$ cat config.mk
export PLATFORM = asap7
export DESIGN_NAME = adder_8_bit
export DESIGN_NICKNAME = d
export VERILOG_FILES = /design/src/rtl/adder_8_bit.sv
export SDC_FILE = /design/constraint.sdc
export NUM_CORES = 1
export LEC_CHECK = 0
export BUFFER_PORTS_ARGS = -buffer_cell BUFx2_ASAP7_75t_R
export CORE_MARGIN = 1.2
export CORE_UTILIZATION = 25
export CORNER = BC
export DETAILED_ROUTE_END_ITERATION = 6
export PLACE_DENSITY = 0.6
export SETUP_SLACK_MARGIN = 30.0
export SYNTH_ARGS = -nofsm -noshare
export SYNTH_HDL_FRONTEND = slang
export SYNTH_SLANG_ARGS = --single-unit
$ cat constraint.sdc
# times in ps, capacitances in fF
create_clock -name clk -period 440 [get_ports clk]
set_clock_uncertainty 10 [all_clocks]
set_input_delay 88 -clock clk [delete_from_list [all_inputs] [get_ports clk]]
set_output_delay 88 -clock clk [all_outputs]
set_load 1 [all_outputs]
$ cat src/rtl/adder_8_bit.sv
// rtl/adder_8_bit.sv - 8-bit ripple adder: combinational sum plus registered add/sub with flags

// One full-adder cell of the ripple chain.
module full_adder (
   input  logic a,
   input  logic b,
   input  logic ci,
   output logic s,
   output logic co
);

   assign s  = a ^ b ^ ci;
   assign co = (a & b) | (ci & (a ^ b));

endmodule

module adder_8_bit #(
   parameter int SATURATE = 0
) (
   input  logic       clk,
   input  logic       rst_n,
   input  logic [7:0] a,
   input  logic [7:0] b,
   output logic [7:0] sum,
   input  logic       in_valid,
   input  logic       sub,
   input  logic       cin,
   output logic [7:0] sum_q,
   output logic       cout_q,
   output logic       ovf_q,
   output logic       zero_q,
   output logic       out_valid
);

   localparam logic SAT_EN = (SATURATE != 0);

   // The unsigned sum path uses its own chain with a hard-wired zero
   // carry-in, so sub/cin (even if undriven) can never reach it.
   logic [8:0] c_u;
   logic [7:0] s_u;

   // Registered path chain: subtract is a + ~b + 1.
   logic [8:0] c_r;
   logic [7:0] b_r;
   logic [7:0] r_lo;

   assign c_u[0] = 1'b0;
   assign b_r    = sub ? ~b : b;
   assign c_r[0] = sub ? 1'b1 : cin;

   for (genvar i = 0; i < 8; i++) begin : g_ripple
      full_adder u_fa_sum (
         .a  (a[i]),
         .b  (b[i]),
         .ci (c_u[i]),
         .s  (s_u[i]),
         .co (c_u[i+1])
      );
      full_adder u_fa_reg (
         .a  (a[i]),
         .b  (b_r[i]),
         .ci (c_r[i]),
         .s  (r_lo[i]),
         .co (c_r[i+1])
      );
   end

   // Final carry of the unsigned chain is discarded: wrap-around sum.
   assign sum = s_u;

   logic       cout_d;
   logic       ovf_d;
   logic [7:0] res_d;

   // Raw flags from the unsaturated result, then optional signed clamp.
   always_comb begin
      cout_d = c_r[8];
      if (sub) begin
         ovf_d = (a[7] != b[7]) && (r_lo[7] != a[7]);
      end else begin
         ovf_d = (a[7] == b[7]) && (r_lo[7] != a[7]);
      end
      res_d = r_lo;
      if (SAT_EN && ovf_d) begin
         res_d = a[7] ? 8'h80 : 8'h7F;
      end
   end

   // Capture on valid; flags hold otherwise; out_valid follows in_valid.
   always_ff @(posedge clk or negedge rst_n) begin
      if (!rst_n) begin
         sum_q     <= 8'h00;
         cout_q    <= 1'b0;
         ovf_q     <= 1'b0;
         zero_q    <= 1'b0;
         out_valid <= 1'b0;
      end else begin
         out_valid <= in_valid;
         if (in_valid) begin
            sum_q  <= res_d;
            cout_q <= cout_d;
            ovf_q  <= ovf_d;
            zero_q <= (res_d == 8'h00);
         end
      end
   end

endmodule

; ---- After elaboration in Yosys (flattened, before gate mapping)
; Index checks and enable logic that the tools add are counted.
[word_totals]
register_bits = 12
latchBits = 0
mem_bits_rw = 0
rom_bits = 0
wordCells = 89
memories = 0
[op_classes]
add_sub_neg = 0
n_mul = 0
div = 0
magnitude_cmp = 0
n_eq_ne = 3
n_shift = 0
n_mux = 3
n_bitwise = 75
n_reduce_logical = 3
[op_table]
columns = operator, count
row1 = $xor 1x1->1, 31
row2 = $and 1x1->1, 29
row3 = $or 1x1->1, 14
row4 = $logic_not 8->1, 1
row5 = $mux 8, 1
row6 = $not 8->8, 1
row7 = $logic_and 1x1->1, 2
row8 = $mux 1, 2
row9 = $ne 1x1->1, 2
row10 = $eq 1x1->1, 1

; ---- Logic depth before layout (Yosys ltp)
; Gate-level depths: netlist of the first run.
[logic_depth]
depth_word = 21
depth_mapped = 18

; ---- By module
; From an unflattened synthesis of the first run, not the netlist that was laid out.
[unflattened]
cells_unflattened = 115
area_unflattened_um2 = 15.032
[modules_own_cells]
columns = module, n_inst, cells_per_inst, area_each_um2, seq_area_each_um2
row1 = adder_8_bit, 1, 67, 9.433, 4.549
row2 = full_adder, 16, 3, 0.350, 0.000

; ---- Least setup slack after synthesis of the first run
; Ideal clock, no wire load.
[synth_timing]
kind = input to register
start = in sub
end = reg zero_q
setup_time_ps = 14.7
arrival_time_ps = 424.6
required_time_ps = 415.3
slack_ps = -9.4
path_stages = 18
path_cell_list = BUFx6f OR2x4 FAx1 INVx1 FAx1 INVx1 FAx1 INVx1 FAx1 INVx1 FAx1 INVx1 FAx1 FAx1 FAx1 AND3x1 AND4x1 AO21x1
[synth_via]
elab_chain_len = 18
elab_cells_between_ends = 40
classes_between = mux: 2 / bitwise: 37 / reduce/logical: 1
[synth_rtl]
columns = element, line_no
row1 = from (decl), 26  ; input logic sub,
row2 = $mux 8, 48  ; assign b_r = sub ? ~b : b;
row3 = $xor 1x1->1, "12, 13"
row4 = $and 1x1->1, 13  ; assign co = (a & b) | (ci & (a ^ b));
row5 = $or 1x1->1, 13
row6 = $and 1x1->1, 13
row7 = $or 1x1->1, 13
row8 = $and 1x1->1, 13
row9 = $or 1x1->1, 13
row10 = (+2 left out), -
row11 = $and 1x1->1, 13
row12 = $or 1x1->1, 13
row13 = $and 1x1->1, 13
row14 = $or 1x1->1, 13
row15 = $and 1x1->1, 13
row16 = $or 1x1->1, 13
row17 = $xor 1x1->1, 12  ; assign s = a ^ b ^ ci;
row18 = $logic_not 8->1 *, 103  ; zero_q <= (res_d == 8'h00);
row19 = to (signal assigned), 103
row20 = to (decl), 31  ; output logic zero_q,
; Every way passes the cells marked *; elsewhere a longest branch is shown, timed or not.
; A chain may end at the register's enable or synchronous reset.

; ---- Worst setup path in the final report of the first run
[layout_timing]
start = in a[0]
end = out sum[7]
[layout_via]
elab_chain_len = 14
[layout_rtl]
columns = element, line_no
row1 = from (decl), 22  ; input logic [7:0] a,
row2 = $and 1x1->1 (2 in a row), 13
row3 = $or 1x1->1, 13
row4 = $and 1x1->1, 13
row5 = $or 1x1->1, 13
row6 = $and 1x1->1, 13
row7 = $or 1x1->1, 13
row8 = $and 1x1->1, 13
row9 = $or 1x1->1, 13
row10 = $and 1x1->1, 13
row11 = $or 1x1->1, 13
row12 = $and 1x1->1, 13
row13 = $or 1x1->1, 13
row14 = $xor 1x1->1, 12
row15 = to (decl), 24  ; output logic [7:0] sum,
; No other way between the ends.

==> Flow_metrics.wiki, run 1 <==
{| class="wikitable"
! Metric !! Value
|-
| Run status || completed
|-
| Maximum number of pins on one net before global-route repair || 23
|-
| Synthesized instance count || 109
|-
| Average routed wire per standard cell || 1.14 um
|-
| Clk root buf || BUFx2_ASAP7_75t_R
|-
| Insertion delay of the later-clocked pin in the worst-skew pair || 30 ps
|-
| Transition at the pin with the smallest max-transition slack || 67.7 ps
|-
| Die span in x || 9.94 um
|-
| Number of distinct library cells after synthesis || 19
|-
| Clock tree sinks || 12
|-
| DRC errors left || 0
|-
| Synth Register Bits || 12
|-
| Clock tree from TritonCTS || built
|-
| Height of the chip || 9.94 um
|-
| Smallest hold slack || 38.1 ps
|-
| IO buf count || 40
|-
| First-iteration detailed-routing DRC count || 8
|-
| Global-route track usage on M2 || 7.16%
|-
| Number of global-route vias before repair || 978
|-
| Register area || 4.55 um^2
|-
| All-layer global routing usage || 3.34%
|-
| Post-route fraction of the period consumed by the critical path || 92.3%
|-
| Yosys warning count || 1
|-
| Post-synthesis compound-gate area fraction || 8.09%
|-
| Diode count || 0
|-
| CTS Buf Count || 3
|-
| Simple logic cell fraction of the synthesized area || 10.3%
|-
| Syn-to-layout area delta || 39.7%
|-
| Wire length reported by the detailed router || 243 um
|-
| Main combinational cell family by area after synthesis || adder cells
|-
| Worst-path maximum fanout || 2
|-
| Max Transition Viols Final || 0
|-
| Number of nets in the layout || 195
|-
| Routability Congestion || 0.477
|-
| Vias per std cell || 4.32
|-
| Maximum capacitance violations || 0
|-
| Total count of hold-check failures in the final report || 0
|-
| CTS Hold Buffers Added || 0
|-
| Fraction of the mapped netlist area in adder cells || 20.1%
|-
| Number of buffers on the longest clock path || 2
|-
| Number of detailed-route iterations in the first pass || 2
|-
| Register-to-register path setup slack || 344 ps
|-
| Endpoint required time on the critical path || 342 ps
|-
| Remaining global-route overflow || 0
|-
| Initial standard-cell utilization of the core || 26.2%
|-
| Global-route M4 utilization || 1.36%
|-
| Fmax || 2460 MHz
|-
| Critical path class || in2out
|-
| Fraction of final layout cells sized beyond drive strength 1 || 45.9%
|-
| Area of combinational cells with multiple inputs || 7.32 um^2
|-
| Average cell area after synthesis || 0.131 um^2
|-
| Power density over the cells || 8370 nW/um^2
|-
| Period minus WS final || 406 ps
|-
| Path category of the worst min-delay check || reg2reg
|-
| Most Used Layer, Global Route || M2
|-
| Sequential element share of the synthesized area || 32.0%
|-
| Unrepaired setup endpoints after global routing || yes
|-
| M3 capacity usage during global routing || 5.74%
|-
| H-tree levels || 1
|-
| Fraction of synthesized cell area in xor and xnor cells || 12.5%
|-
| Clock transition time at the flip-flop clock pins of the worst setup and hold paths || 16 ps
|-
| Number of nets still failing antenna checks after routing || 0
|-
| Routed vias || 921
|-
| LEAKAGE || 11.0 nW
|-
| Post-detailed-placement cell area || 18.7 um^2
|-
| Core ar. || 54.3 um^2
|-
| Standard-cell rows || 27
|-
| Number of filler instances in the final layout || 307
|-
| Worst voltage drop across the vdd grid || 1210 uV
|-
| Number of top-level pins || 41
|-
| Startpoint types || input port
|-
| Signal arrival time at the worst endpoint || 308 ps
|-
| Final number of setup-violating endpoints || 0
|-
| Final design area excluding fillers || 19.9 um^2
|-
| HPWL after detailed placement || 226 um
|-
| Total die area || 98.9 um^2
|-
| Post-synthesis cell area || 14.2 um^2
|-
| Global-route wire length before repair || 417 um
|-
| Type of destination of the critical path || output port
|-
| Worst max-slew margin expressed relative to the limit || 78.8%
|}
## layout make-up
| cell class | count | area share, % |
|---|---|---|
| Clock buffer | 4 | 1.98 |
| Inverter | 33 | 7.48 |
| Multi-Input combinational cell | 52 | 36.8 |
| Sequential cell | 12 | 22.9 |
| Tap cell | 54 | 7.92 |
| Tie cell | 12 | 2.64 |
| Timing Repair Buffer | 46 | 20.2 |
## synthesized netlist by cell type
library cell	instances	area [um^2]
AND2x2_ASAP7_75t_R	2	0.175
BUFx2_ASAP7_75t_R	9	0.656
INVx4_ASAP7_75t_R	1	0.0875
BUFx3_ASAP7_75t_R	1	0.0875
OR2x4_ASAP7_75t_R	1	0.117
NAND2x1_ASAP7_75t_R	8	0.700
AND4x1_ASAP7_75t_R	3	0.306
INVx1_ASAP7_75t_R	32	1.40
AO221x2_ASAP7_75t_R	1	0.160
AO21x1_ASAP7_75t_R	2	0.175
OA21x2_ASAP7_75t_R	8	0.816
XOR2x2_ASAP7_75t_R	7	1.12
XNOR2x2_ASAP7_75t_R	3	0.481
TIEHIx1_ASAP7_75t_R	1	0.0437
AND3x1_ASAP7_75t_R	2	0.175
FAx1_ASAP7_75t_R	14	2.86
XNOR2x1_ASAP7_75t_R	1	0.175
DFFASRHQNx1_ASAP7_75t_R	12	4.55
BUFx6f_ASAP7_75t_R	1	0.146
## layer usage
layer | vias up | wire (um) | part of all wire [%]
M7 | - | 0 | 0
M2 | 491 | 100 | 41
M4 | 21 | 22 | 9.1
M1 | 361 | - | -
M6 | 0 | 0 | 0
M5 | 0 | 20 | 8.2
M3 | 48 | 100 | 41
## worst max-delay path, cell delays in order
cell,delay [ps]
BUFx12f_ASAP7_75t_R,10
AND2x4_ASAP7_75t_R,14
FAx1_ASAP7_75t_R,15
INVx1_ASAP7_75t_R,13
FAx1_ASAP7_75t_R,17
INVx1_ASAP7_75t_R,13
FAx1_ASAP7_75t_R,17
INVx1_ASAP7_75t_R,13
FAx1_ASAP7_75t_R,17
INVx1_ASAP7_75t_R,12
FAx1_ASAP7_75t_R,24
FAx1_ASAP7_75t_R,18
XNOR2x2_ASAP7_75t_R,24
BUFx3_ASAP7_75t_R,12
## registers in the layout, indices dropped and copies added (netlist names)
signal     count
sum_q          8
cout_q         1
out_valid      1
zero_q         1
ovf_q          1
## through the flow
stage / setup TNS [ps] / std cells / util, % / total power [mW] / setup WS (ps)
global placement: -2.68 / 207 / 34.4 / 0.133 / -2.68
CTS: 0 / 212 / 36.1 / 0.168 / 29.0
floorplan: 0 / 120 / - / 0.110 / 3.59
global route: 0 / 213 / 36.6 / 0.174 / 20.9
finish: 0 / 213 / 36.6 / 0.166 / 33.9
detailed placement: -2.29 / 207 / 34.4 / 0.133 / -2.29
## repair_timing
item,in CTS,in global routing
endpoints found under the hold margin,0,0
gates resized for setup,10,4
endpoints found under the setup margin,2,4
setup buffers,1,1
pin swaps,8,1
## cells in the final DEF, fill, tap and decap left out
cell | synthesis | final
AND2x4_ASAP7_75t_R | 0 | 1
OR2x4_ASAP7_75t_R | 1 | 1
XNOR2x1_ASAP7_75t_R | 1 | 1
AND3x1_ASAP7_75t_R | 2 | 2
BUFx3_ASAP7_75t_R | 1 | 7
OA21x2_ASAP7_75t_R | 8 | 8
BUFx8_ASAP7_75t_R | 0 | 1
BUFx12f_ASAP7_75t_R | 0 | 3
FAx1_ASAP7_75t_R | 14 | 14
BUFx2_ASAP7_75t_R | 9 | 39
NAND2x1_ASAP7_75t_R | 8 | 8
AND2x2_ASAP7_75t_R | 2 | 1
AND4x1_ASAP7_75t_R | 3 | 3
XOR2x2_ASAP7_75t_R | 7 | 7
INVx4_ASAP7_75t_R | 1 | 1
INVx1_ASAP7_75t_R | 32 | 32
AO21x1_ASAP7_75t_R | 2 | 2
DFFASRHQNx1_ASAP7_75t_R | 12 | 12
AO221x2_ASAP7_75t_R | 1 | 1
TIEHIx1_ASAP7_75t_R | 1 | 12
XNOR2x2_ASAP7_75t_R | 3 | 3
## path summary, 6_finish.rpt
| check | from | endpoint | cells after the start |
|---|---|---|---|
| hold / removal | sum_q[6] | sum_q[6] | 2 |
| hold reg to reg | sum_q[6] | sum_q[6] | 2 |
| min in group asynchronous | rst_n | ovf_q | 1 |
| setup reg to reg | ovf_q | ovf_q | 2 |
| max in group asynchronous | rst_n | sum_q[0] | 1 |
| setup / recovery | a[0] | sum[7] | 14 |
## cell families after synthesis
group	after synthesis
AO/OA/AOI/OAI	11
XOR/XNOR	11
adder cells (fa/ha/maj)	14
buffers and inverters	44
flip-flops	12
other	1
AND/OR/NAND/NOR	16
## where the power goes
group	internal (mW)	total, mW	switching, mW
logic	0.0460	0.0856	0.0396
registers	0.0459	0.0482	0.00225
clock network	0.0193	0.0326	0.0133
Note: power is estimated with default switching activity, not from simulation.
==> inputs of run 2 (changes only) <==
--- a/config.mk
+++ b/config.mk
@@ -10,8 +10,10 @@
 export CORE_UTILIZATION = 25
 export CORNER = BC
 export DETAILED_ROUTE_END_ITERATION = 6
+export GPL_TIMING_DRIVEN = 0
 export PLACE_DENSITY = 0.6
 export SETUP_SLACK_MARGIN = 30.0
 export SYNTH_ARGS = -nofsm -noshare
 export SYNTH_HDL_FRONTEND = slang
 export SYNTH_SLANG_ARGS = --single-unit
+export TNS_END_PERCENT = 5
==> Flow_metrics.wiki, run 2 (synthesis gave the netlist of run 1 again) <==
{| class="wikitable"
! Metric !! Value
|-
| Placed cells || 213 (was 207)
|-
| Sum of M3 wire segment lengths after detailed routing || 108 um (was 100 um)
|-
| Endpoint required time on the critical path || 342 ps (about the same)
|-
| Setup total negative slack || 0 ps (unchanged)
|-
| Clk root buf || BUFx2_ASAP7_75t_R (unchanged)
|-
| Clock tree from TritonCTS || built (unchanged)
|-
| Number of nets still failing antenna checks after routing || 0 (unchanged)
|-
| Global-route wire length before repair || 431 um (was 417 um)
|-
| First-iteration detailed-routing DRC count || 8 (unchanged)
|-
| Largest register by flop count || sum_q (unchanged)
|-
| WL M4 || 18 um (was 22 um)
|-
| M2 layer wirelength in the final routing || 94 um (was 100 um)
|-
| Power share of the combinational group || 56.9% (was 51.5%)
|-
| CTS Hold Buffers Added || 0 (unchanged)
|-
| CTS Buf Count || 3 (unchanged)
|-
| Pre-CTS setup slack || -15.2 ps (was -2.29 ps)
|-
| Standard-cell rows || 27 (unchanged)
|-
| Switching power as a share of total power || 34.4% (was 33.1%)
|-
| Number of standard cells in the final layout excluding fillers || 220 (was 213)
|-
| Sw power || 0.0554 mW (was 0.0551 mW)
|-
| H-tree levels || 1 (unchanged)
|-
| Flip-flop count of the largest register after layout || 8 (unchanged)
|-
| Period minus WS final || 417 ps (was 406 ps)
|-
| Height of the chip || 9.94 um (unchanged)
|-
| Initial standard-cell utilization of the core || 26.2% (unchanged)
|-
| Syn-to-layout area delta || 42.9% (was 39.7%)
|-
| Worst voltage drop across the vdd grid || 1050 uV (was 1210 uV)
|-
| Worst-path maximum fanout || 2 (unchanged)
|-
| Total count of hold-check failures in the final report || 0 (unchanged)
|-
| Number of global-route vias before repair || 1,044 (was 978)
|-
| Number of detailed-route iterations in the first pass || 2 (unchanged)
|-
| Setup ws final || 22.5 ps (was 33.9 ps)
|-
| Total power draw || 0.161 mW (was 0.166 mW)
|-
| IO buf count || 39 (was 40)
|-
| Transition at the pin with the smallest max-transition slack || 48.8 ps (was 67.7 ps)
|-
| Critical path class || in2out (unchanged)
|-
| Fmax || 2400 MHz (was 2460 MHz)
|-
| Number of top-level pins || 41 (unchanged)
|-
| Worst max-slew margin expressed relative to the limit || 84.7% (was 78.8%)
|-
| Routability Congestion || 0.483 (was 0.477)
|-
| Total die area || 98.9 um^2 (unchanged)
|-
| Post-detailed-placement cell area || 19.1 um^2 (was 18.7 um^2)
|-
| Number of nets in the layout || 203 (was 195)
|-
| Average routed wire per standard cell || 1.15 um (was 1.14 um)
|-
| All-layer global routing usage || 3.37% (was 3.34%)
|-
| Type of destination of the critical path || output port (unchanged)
|-
| Diode count || 0 (unchanged)
|-
| Most common cell after layout, fill and taps aside || BUFx2_ASAP7_75t_R (unchanged)
|-
| Max Transition Viols Final || 0 (unchanged)
|-
| Fraction of power consumed by sequential logic || 29.9% (was 28.9%)
|-
| Final design area excluding fillers || 20.3 um^2 (was 19.9 um^2)
|-
| Wire length reported by the detailed router || 254 um (was 243 um)
|-
| LEAKAGE || 11.3 nW (was 11.0 nW)
|-
| Clock tree sinks || 12 (unchanged)
|-
| Signal arrival time at the worst endpoint || 319 ps (was 308 ps)
|-
| Number of buffers on the longest clock path || 2 (unchanged)
|-
| DRC errors left || 0 (unchanged)
|-
| Post-route fraction of the period consumed by the critical path || 94.9% (was 92.3%)
|-
| Relative contribution of the clock network to total power || 13.2% (was 19.6%)
|-
| Remaining global-route overflow || 0 (unchanged)
|-
| Vias per std cell || 4.49 (was 4.32)
|-
| Routed vias || 988 (was 921)
|-
| Path category of the worst min-delay check || reg2reg (unchanged)
|-
| Die span in x || 9.94 um (unchanged)
|-
| Core ar. || 54.3 um^2 (unchanged)
|-
| Final number of setup-violating endpoints || 0 (unchanged)
|-
| Unrepaired setup endpoints after global routing || yes (unchanged)
|-
| Clock transition time at the flip-flop clock pins of the worst setup and hold paths || 14 ps (was 16 ps)
|-
| Maximum capacitance violations || 0 (unchanged)
|-
| Power density over the cells || 7920 nW/um^2 (was 8370 nW/um^2)
|-
| Smallest hold slack || 38.6 ps (was 38.1 ps)
|-
| Startpoint types || input port (unchanged)
|-
| Fraction of final layout cells sized beyond drive strength 1 || 48.2% (was 45.9%)
|-
| Maximum number of pins on one net before global-route repair || 13 (was 23)
|-
| Internal power component || 0.106 mW (was 0.111 mW)
|-
| Most frequent cells in the layout || BUFx2_ASAP7_75t_R, INVx1_ASAP7_75t_R, FAx1_ASAP7_75t_R, DFFASRHQNx1_ASAP7_75t_R, TIEHIx1_ASAP7_75t_R (unchanged)
|-
| Insertion delay of the later-clocked pin in the worst-skew pair || 29 ps (was 30 ps)
|-
| HPWL after detailed placement || 233 um (was 226 um)
|-
| Final core utilization || 37.4% (was 36.6%)
|-
| Run status || completed (unchanged)
|}
[run 2: power groups by stage]
stage / sequential, mW / combinational, mW / clock (mW)
final: 0.0482 / 0.0916 / 0.0213
after global routing: 0.0486 / 0.0975 / 0.0224
after CTS: 0.0482 / 0.0914 / 0.0216
after detailed placement: 0.0491 / 0.0871 / 0
after global placement: 0.0490 / 0.0870 / 0
after floorplan: 0.0489 / 0.0608 / 0
[run 2: worst max-delay path, cell delays in order]
cell,delay [ps]
BUFx12f_ASAP7_75t_R,10
AND2x4_ASAP7_75t_R,14
FAx1_ASAP7_75t_R,15
INVx1_ASAP7_75t_R,13
FAx1_ASAP7_75t_R,17
INVx1_ASAP7_75t_R,13
FAx1_ASAP7_75t_R,17
INVx1_ASAP7_75t_R,13
FAx1_ASAP7_75t_R,17
INVx1_ASAP7_75t_R,12
FAx1_ASAP7_75t_R,24
FAx1_ASAP7_75t_R,19
XNOR2x2_ASAP7_75t_R,24
BUFx3_ASAP7_75t_R,12
BUFx3_ASAP7_75t_R,11
[run 2: per-layer routing]
layer | vias up | track usage, % | share of wire (%)
M4 | 28 | 1.11 | 7.1
M2 | 530 | 6.41 | 37
M7 | - | 0 | 0
M1 | 375 | - | -
M5 | 0 | 2.90 | 13
M6 | 0 | 0 | 0
M3 | 55 | 6.27 | 43
[run 2: final cells by class]
class / count / area [um^2]
inverter: 33 / 1.49
timing repair buffer: 43 / 3.59
sequential: 12 / 4.55
multi-input combinational: 52 / 7.38
tie: 12 / 0.525
fill: 309 / 34.0
buffer: 11 / 1.02
clock buffer: 3 / 0.219
tap: 54 / 1.57
[run 2: worst paths after layout]
check                          from       end  slack [ps]  depth (start not counted)
min in group asynchronous     rst_n     ovf_q          49                          1
max reg2reg                   ovf_q     ovf_q         343                          2
min reg2reg                sum_q[6]  sum_q[6]          39                          2
min                        sum_q[6]  sum_q[6]          39                          2
max                            a[0]    sum[7]          23                         15
max in group asynchronous     rst_n  sum_q[7]         361                          1
[run 2: what timing repair did]
action                     4_1_cts  5_1_grt
gates resized for setup         11        2
pin swaps                        9       11
setup buffers                    2        2
setup endpoints to repair        3        5
==> inputs of run 3 (changes only) <==
--- a/config.mk
+++ b/config.mk
@@ -7,12 +7,13 @@
 export LEC_CHECK = 0
 export BUFFER_PORTS_ARGS = -buffer_cell BUFx2_ASAP7_75t_R
 export CORE_MARGIN = 1.2
-export CORE_UTILIZATION = 25
+export CORE_UTILIZATION = 45
 export CORNER = BC
 export DETAILED_ROUTE_END_ITERATION = 6
 export GPL_TIMING_DRIVEN = 0
-export PLACE_DENSITY = 0.6
+export PLACE_DENSITY = 0.88
 export SETUP_SLACK_MARGIN = 30.0
+export SLEW_MARGIN = 10
 export SYNTH_ARGS = -nofsm -noshare
 export SYNTH_HDL_FRONTEND = slang
 export SYNTH_SLANG_ARGS = --single-unit
==> Flow_metrics.wiki, run 3 (synthesis gave the netlist of run 1 again) <==
{| class="wikitable"
! Metric !! Value
|-
| Vias per std cell || 4.81 (was 4.49)
|-
| Total die area || 64.4 um^2 (was 98.9 um^2)
|-
| Max Transition Viols Final || 0 (unchanged)
|-
| H-tree levels || 1 (unchanged)
|-
| Wire length reported by the detailed router || 269 um (was 254 um)
|-
| Standard-cell rows || 20 (was 27)
|-
| Period minus WS final || 424 ps (was 417 ps)
|-
| Number of top-level pins || 41 (unchanged)
|-
| Endpoint required time on the critical path || 446 ps (was 342 ps)
|-
| Most frequent cells in the layout || BUFx2_ASAP7_75t_R, INVx1_ASAP7_75t_R, FAx1_ASAP7_75t_R, DFFASRHQNx1_ASAP7_75t_R, TIEHIx1_ASAP7_75t_R (unchanged)
|-
| Clock tree from TritonCTS || built (unchanged)
|-
| Initial standard-cell utilization of the core || 47.4% (was 26.2%)
|-
| Largest register by flop count || sum_q (unchanged)
|-
| Die span in x || 8.02 um (was 9.94 um)
|-
| Total count of hold-check failures in the final report || 0 (unchanged)
|-
| Number of nets still failing antenna checks after routing || 0 (unchanged)
|-
| Height of the chip || 8.02 um (was 9.94 um)
|-
| Routability Congestion || 0.493 (was 0.483)
|-
| Diode count || 0 (unchanged)
|-
| Fraction of final layout cells sized beyond drive strength 1 || 48.8% (was 48.2%)
|-
| HPWL after detailed placement || 238 um (was 233 um)
|-
| Signal arrival time at the worst endpoint || 430 ps (was 319 ps)
|-
| Transition at the pin with the smallest max-transition slack || 47.7 ps (was 48.8 ps)
|-
| Insertion delay of the later-clocked pin in the worst-skew pair || 29 ps (about the same)
|-
| Type of destination of the critical path || register (was output port)
|-
| Startpoint types || input port (unchanged)
|-
| Worst max-slew margin expressed relative to the limit || 85.1% (was 84.7%)
|-
| First-iteration detailed-routing DRC count || 22 (was 8)
|-
| Area of combinational cells with multiple inputs || 7.38 um^2 (unchanged)
|-
| Number of nets in the layout || 204 (was 203)
|-
| LEAKAGE || 11.6 nW (was 11.3 nW)
|-
| Routed vias || 1,000 (was 988)
|-
| Slowest CP cell || FAx1_ASAP7_75t_R (was XNOR2x2_ASAP7_75t_R)
|-
| Syn-to-layout area delta || 41.9% (was 42.9%)
|-
| Post-route fraction of the period consumed by the critical path || 96.4% (was 94.9%)
|-
| Critical path class || in2reg (was in2out)
|-
| CTS Hold Buffers Added || 0 (unchanged)
|-
| DRC errors left || 0 (unchanged)
|-
| CTS Buf Count || 3 (unchanged)
|-
| Register area || 4.55 um^2 (unchanged)
|-
| Final number of setup-violating endpoints || 0 (unchanged)
|-
| All-layer global routing usage || 5.19% (was 3.37%)
|-
| Fmax || 2360 MHz (was 2400 MHz)
|-
| Unrepaired setup endpoints after global routing || yes (unchanged)
|-
| Number of filler instances in the final layout || 146 (was 309)
|-
| Maximum capacitance violations || 0 (unchanged)
|-
| Clock tree sinks || 12 (unchanged)
|-
| Number of global-route vias before repair || 1,059 (was 1,044)
|-
| Worst-path maximum fanout || 3 (was 2)
|-
| Number of buffers on the longest clock path || 2 (unchanged)
|-
| Path category of the worst min-delay check || reg2reg (unchanged)
|-
| IO buf count || 39 (unchanged)
|-
| Clk root buf || BUFx2_ASAP7_75t_R (unchanged)
|-
| Setup ws final || 16.0 ps (was 22.5 ps)
|-
| Global-route wire length before repair || 440 um (was 431 um)
|-
| Remaining global-route overflow || 0 (unchanged)
|-
| Pre-CTS setup slack || -14.3 ps (was -15.2 ps)
|-
| Most common cell after layout, fill and taps aside || BUFx2_ASAP7_75t_R (unchanged)
|-
| Number of detailed-route iterations in the first pass || 2 (unchanged)
|-
| Worst path cell trace || BUFx12f > XOR2x2 > FAx1 > INVx1 > FAx1 > INVx1 > FAx1 > INVx1 > FAx1 > INVx1 > FAx1 > INVx1 > FAx1 > FAx1 > FAx1 > BUFx3 > AND3x1 > AND4x1 > AO21x1 (was BUFx12f > AND2x4 > FAx1 > INVx1 > FAx1 > INVx1 > FAx1 > INVx1 > FAx1 > INVx1 > FAx1 > FAx1 > XNOR2x2 > BUFx3 > BUFx3)
|-
| Average routed wire per standard cell || 1.29 um (was 1.15 um)
|-
| Flip-flop count of the largest register after layout || 8 (unchanged)
|-
| Worst voltage drop across the vdd grid || 3730 uV (was 1050 uV)
|-
| Maximum number of pins on one net before global-route repair || 13 (unchanged)
|-
| Power density over the cells || 8590 nW/um^2 (was 7920 nW/um^2)
|-
| Final core utilization || 67.2% (was 37.4%)
|-
| Run status || completed (unchanged)
|-
| Stage delay of the slowest cell on the critical path || 36 ps (was 24 ps)
|-
| Clock transition time at the flip-flop clock pins of the worst setup and hold paths || 16 ps (was 14 ps)
|-
| Worst path most repeated cell || FAx1_ASAP7_75t_R (unchanged)
|-
| Core ar. || 30.0 um^2 (was 54.3 um^2)
|}
[run 3: cell types whose count changed in the layout (fill, tap and decap cells not counted), sizes merged]
| cell | before | now |
|---|---|---|
| BUF | 57 | 59 |
[run 3: per-layer routing]
metal	vias to the layer above	wire length (um)	track usage, %
M4	25	23	1.43
M3	64	141	11.5
M1	378	-	-
M6	0	0	0
M7	-	0	0
M5	0	23	3.37
M2	533	81	8.96
[run 3: worst paths after layout]
| kind | start | endpoint | slack, ps | depth (start not counted) |
|---|---|---|---|---|
| setup / recovery | b[0] | zero_q | 16 | 19 |
| hold / removal | sum_q[2] | sum_q[2] | 39 | 2 |
| setup reg to reg | ovf_q | ovf_q | 343 | 2 |
| hold reg to reg | sum_q[2] | sum_q[2] | 39 | 2 |
| max in group asynchronous | rst_n | sum_q[5] | 362 | 1 |
| min in group asynchronous | rst_n | sum_q[6] | 48 | 1 |
[run 3: critical path: cells and delay by family]
family | cells | cell delay, ps
AND/OR/NAND/NOR | 2 | 39
adder cells (fa/ha/maj) | 8 | 174
buffers and inverters | 7 | 94
AO/OA/AOI/OAI | 1 | 12
XOR/XNOR | 1 | 20
[run 3: repair_timing]
item,CTS,global route
hold endpoints to repair,0,0
pin swaps,8,12
setup buffers,2,3
resized for setup,11,2
setup endpoints to repair,3,5
[run 3: cell type report]
| cell class | count | area share, % |
|---|---|---|
| well taps | 40 | 5.78 |
| multi-input cells | 52 | 36.5 |
| plain buffers | 11 | 5.05 |
| inverters | 33 | 7.36 |
| repair buffers | 44 | 18.2 |
| tie cells | 12 | 2.60 |
| clock buffers | 4 | 1.95 |
| flip-flops and latches | 12 | 22.5 |
[run 3: per-stage QoR]
stage / power, mW / instances / cell area, um^2 / hold WS [ps] / setup TNS [ps]
2_1_floorplan: 0.110 / 120 / 14.7 / 38.8 / 0
3_3_place_gp: 0.135 / 199 / 18.7 / 38.1 / -10.4
3_5_place_dp: 0.136 / 199 / 18.7 / 38.3 / -14.3
4_1_cts: 0.171 / 205 / 19.8 / 38.5 / 0
5_1_grt: 0.180 / 208 / 20.2 / 40.7 / 0
6_report: 0.173 / 208 / 20.2 / 38.7 / 0
[run 3: report_power, final]
part / switching (mW) / internal [mW] / total [mW]
Clock: 0.0129 / 0.0193 / 0.0322
Combinational: 0.0423 / 0.0508 / 0.0931
Sequential: 0.00223 / 0.0459 / 0.0482
